## src/rtl/param_updown_counter.sv

```systemverilog
// Parametrised loadable up/down counter with wrap or saturate at the boundaries.
// It drives a one-cycle terminal-count pulse and a sticky overflow flag.
module param_updown_counter #(
    parameter int WIDTH    = 4,
    parameter int MAX_VAL  = (2 ** WIDTH) - 1,
    parameter int SAT_MODE = 0
) (
    input  logic             clk,
    input  logic             rst,
    input  logic             load,
    input  logic [WIDTH-1:0] data_in,
    input  logic             en,
    input  logic             up_dn,
    input  logic             clr_ovf,
    output logic [WIDTH-1:0] data_out,
    output logic             tc,
    output logic             ovf
);

    localparam logic [WIDTH-1:0] MAX_C  = WIDTH'(MAX_VAL);
    localparam logic [WIDTH-1:0] ZERO_C = {WIDTH{1'b0}};
    localparam logic [WIDTH-1:0] ONE_C  = {{(WIDTH-1){1'b0}}, 1'b1};
    localparam logic             SAT_C  = (SAT_MODE != 0);

    logic [WIDTH-1:0] cnt_q, cnt_d;
    logic             tc_q, tc_d;
    logic             ovf_q, ovf_d;
    // Set while the counter is parked at a boundary in saturate mode, so tc fires only once.
    logic             hold_q, hold_d;
    logic             bnd_s;

    // Next-state: load beats count; boundary events pulse tc and set ovf.
    always_comb begin
        cnt_d  = cnt_q;
        tc_d   = 1'b0;
        ovf_d  = ovf_q;
        hold_d = 1'b0;
        bnd_s  = 1'b0;
        if (load) begin
            cnt_d = (data_in > MAX_C) ? MAX_C : data_in;
        end else if (en) begin
            if (up_dn) begin
                if (cnt_q == MAX_C) begin
                    bnd_s = 1'b1;
                    cnt_d = SAT_C ? MAX_C : ZERO_C;
                end else begin
                    cnt_d = cnt_q + ONE_C;
                end
            end else begin
                if (cnt_q == ZERO_C) begin
                    bnd_s = 1'b1;
                    cnt_d = SAT_C ? ZERO_C : MAX_C;
                end else begin
                    cnt_d = cnt_q - ONE_C;
                end
            end
        end else begin
            cnt_d = cnt_q;
        end

        // A boundary event outranks a simultaneous clear of ovf.
        if (bnd_s) begin
            tc_d   = ~(SAT_C & hold_q);
            ovf_d  = 1'b1;
            hold_d = 1'b1;
        end else if (clr_ovf) begin
            ovf_d  = 1'b0;
        end else begin
            ovf_d  = ovf_q;
        end
    end

    // State registers with asynchronous active-low reset.
    always_ff @(posedge clk or negedge rst) begin
        if (!rst) begin
            cnt_q  <= ZERO_C;
            tc_q   <= 1'b0;
            ovf_q  <= 1'b0;
            hold_q <= 1'b0;
        end else begin
            cnt_q  <= cnt_d;
            tc_q   <= tc_d;
            ovf_q  <= ovf_d;
            hold_q <= hold_d;
        end
    end

    assign data_out = cnt_q;
    assign tc       = tc_q;
    assign ovf      = ovf_q;

endmodule

```

## config.mk

```make
export PLATFORM = asap7
export DESIGN_NAME = param_updown_counter
export DESIGN_NICKNAME = d
export VERILOG_FILES = /design/src/rtl/param_updown_counter.sv
export SDC_FILE = /design/constraint.sdc
export NUM_CORES = 1
export LEC_CHECK = 0
export ABC_AREA = 0
export BUFFER_PORTS_ARGS = -buffer_cell BUFx2_ASAP7_75t_R
export CORE_UTILIZATION = 25
export CORNER = BC
export DETAILED_ROUTE_END_ITERATION = 10
export SLEW_MARGIN = 20
export SYNTH_ARGS = -nofsm -noshare
export SYNTH_HDL_FRONTEND = slang
export SYNTH_SLANG_ARGS = --single-unit
```

## constraint.sdc

```tcl
# times in ps, capacitances in fF
create_clock -name clk -period 151 [get_ports clk]
set_input_delay 0 -clock clk [delete_from_list [all_inputs] [get_ports clk]]
set_output_delay 0 -clock clk [all_outputs]
set_load 3 [all_outputs]
```

==> key figures <==
Status
  – Run status: completed

Layout
  – N_diodes: 0
  – Final instance area: 8.95 µm²
  – Share of post-route cells with drive strength above 1: around three fifths
  – Commonest non-fill, non-tap cell in the layout: BUFx2
  – Fill count: 125
  – P&R area growth vs syn: 52.7%
  – Register area: 2.27 µm²
  – Final net count: 87
  – Most frequent cells in the layout: 27 x BUFx2, 7 x INVx1, 6 x DFFASRHQNx1, 6 x TIEHIx1, 4 x AND2x2
  – Multi-input combinational cell area: 2.95 µm²

Worst setup path
  – Crit end category: flip-flop
  – Crit start category: flip-flop
  – CP cell instances: XOR2x2, AND2x2, XNOR2x2, AO21x1
  – CP max stage delay: ~57 ps
  – CP required: between 150 and 200 ps
  – Arrival @ worst endpoint: 160 ps
  – R2R cell count: 4
  – Setup CP Type: reg2reg
  – Slowest stage cell, crit path: DFFASRHQNx1
  – Maximum fanout along the worst path: 5

Timing
  – Final Hold Vio Count: 0
  – Peak Freq: 6780 MHz
  – Worst Max-Slew Pin Slew: 43.3 ps
  – Setup Viol. Count Final: 0
  – TNS Setup: 0 ps
  – Pins over their slew limit: 0
  – RSZ-0062 raised after global routing: false
  – Relative slew slack: just under 90%
  – Final worst-path cycle share: 97.6%
  – Clk_skew: 1.16 ps
  – Period minus WS final: 147 ps

Clock network
  – CTS buffer count: 3
  – Clk buf depth: 2
  – Worst skew pair latency: 26 ps
  – H-tree depth: 1
  – CTS tree: done
  – Root Buffer: BUFx2
  – Clk sinks: 6
  – Post_cts resized: 0
  – Reg clk slew, reported paths: 9 ps

GRT
  – Largest net degree at the start of global routing: 9
  – First-pass GRT wire length: 180 µm
  – GRT overflow: 0
  – Vias in the first global route: 477
  – Total GRT Usage: 3.20%

Routing
  – M3 routed WL: around 44 µm
  – Post-route ant nets: 0
  – Drc violations: 0
  – Vias: slightly below 500
  – DRT iter0 DRCs: 16
  – DRT Wirelength: around 110 µm
  – DRT Pass-1 Iters: 2
  – M2 wire length: approximately 38 µm
  – M4 wire len: approximately 12 µm
  – Vias per cell: 4.47
  – Max layer used: M5
  – Avg WL per Cell: a little under 1 µm

Die
  – Core area: 22.1 µm²
  – Initial Util: a little over a quarter
  – Die X: between 6 and 7 µm
  – # IOs: 16
  – Row Count: 17
  – Die Ht: 6.84 µm
  – Full die area: 46.8 µm²

Synth
  – Distinct cell type count after synthesis: 22
  – Syn Area/Cell: 0.133 µm²
  – Yosys warns: 1
  – Syn Inst Count: 44
  – Post-synth top area share: 38.8%
  – Sequential share of the synthesized area: between 30% and 40%
  – Biggest area consumer among synthesized cells: DFFASRHQNx1
  – Mapped Area: 5.86 µm²
  – Top post-synthesis cells by area: DFFASRHQNx1 39%, AND2x2 6.0%, XNOR2x2 5.5%
  – Post-synthesis register bit count: 6

Power
  – Total power: around 180 µW
  – Logic pwr share: 39.4%
  – Clock power share: between 20% and 30%
  – Reg power frac: 34.7%
  – Power Dens Cells: between 20000 and 25000 nW/µm²
  – Psw: 60.3 µW
  – Sw frac: 33.3%
  – Leakage: 0.00445 µW
  – Internal: 121 µW
  – Peak supply drop: 5.36 mV

Place
  – Area after DPL: 8.08 µm²
  – # port buffers: 15
  – Detailed Place HPWL: 91.4 µm
  – GP Congestion: between 0.4 and 0.5

Run
  – # Max-Cap Violations: 0

Worst hold path
  – Worst Hold Class: in2async
## power by group through the flow
stage / sequential [µW] / combinational [µW] / clock, µW
6_report: 62.9 / 71.3 / 47.0
4_1_cts: 63.1 / 71.9 / 47.3
5_1_grt: 63.5 / 74.2 / 50.7
3_3_place_gp: 63.8 / 66.6 / 0
2_1_floorplan: 63.0 / 50.1 / 0
3_5_place_dp: 63.9 / 66.7 / 0
## flip-flops by register name, indices dropped and copies added, names as in the netlist
| signal | count |
|---|---|
| data_out | 4 |
| ovf | 1 |
| tc | 1 |
## through the flow
step | util [%] | setup WS, ps | hold slack [ps] | std cells
4_1_cts | 40.6 | 2.94 | 3.06 | 109
3_3_place_gp | 36.6 | 5.36 | 4.13 | 97
6_report | 40.6 | 3.57 | 2.63 | 109
5_1_grt | 40.6 | 0.895 | 1.92 | 109
3_5_place_dp | 36.6 | 4.29 | 3.99 | 97
2_1_floorplan | - | 6.52 | -16.9 | 49
## worst max-delay path: cells and delay by family (launching register included)
family	cells	cell delay [ps]
and+or+nand+nor	1	14
DFF	1	57
xor gates and xnor gates	2	50
AOI/OAI and AO/OA	1	13
## cell usage after synthesis
cell and number:
AO32x1 1, AND3x1 1, OR2x2 1, XNOR2x2 2, TIEHIx1 1, AND2x2 4
INVx2 1, DFFASRHQNx1 6, AO21x1 3, BUFx3 1, NOR2x1 1, OA22x2 1
NAND2x1 2, OR4x2 1, OR4x1 2, INVx3 2, OR3x1 1, AND4x2 2
INVx1 7, XOR2x2 2, OA211x2 1, OA221x2 1
## worst paths after layout
path / endpoint / startpoint / slack [ps]
max: data_out[1] / data_out[0] / 4
min: tc / rst / 3
max reg2reg: data_out[1] / data_out[0] / 4
min reg2reg: ovf / ovf / 46
max in group asynchronous: data_out[0] / rst / 137
min in group clk: tc / en / 4
## cell type report
type | count | area share [%]
Clock buffer | 3 | 2.44
Inverter | 10 | 5.70
Multi-Input combinational cell | 26 | 32.9
Sequential cell | 6 | 25.4
Tap cell | 34 | 11.1
Tie cell | 6 | 2.93
Timing Repair Buffer | 24 | 19.5
## kinds of logic (layout without fill, tap and decap cells)
| kind of cell | count (synthesis) | count (layout) | synth area share [%] |
|---|---|---|---|
| other | 1 | 6 | 0.746 |
| flip-flops | 6 | 6 | 38.8 |
| XOR/XNOR | 4 | 4 | 10.9 |
| AO/OA/AOI/OAI | 7 | 7 | 14.9 |
| buffers and inverters | 11 | 37 | 10.2 |
| AND/OR/NAND/NOR | 15 | 15 | 24.4 |
## timing repair
action                     in CTS  in global routing
hold buffers                    9                  0
setup endpoints to repair       0                  0
hold endpoints to repair       11                  0
setup buffers                   0                  0
## per-layer routing
| layer | global-route usage, % | vias up |
|---|---|---|
| M5 | 2.63 | 0 |
| M2 | 5.19 | 242 |
| M6 | 0 | 0 |
| M3 | 5.37 | 29 |
| M7 | 0 | - |
| M4 | 2.92 | 15 |
| M1 | - | 201 |
Power figures use the tool's default switching activity.
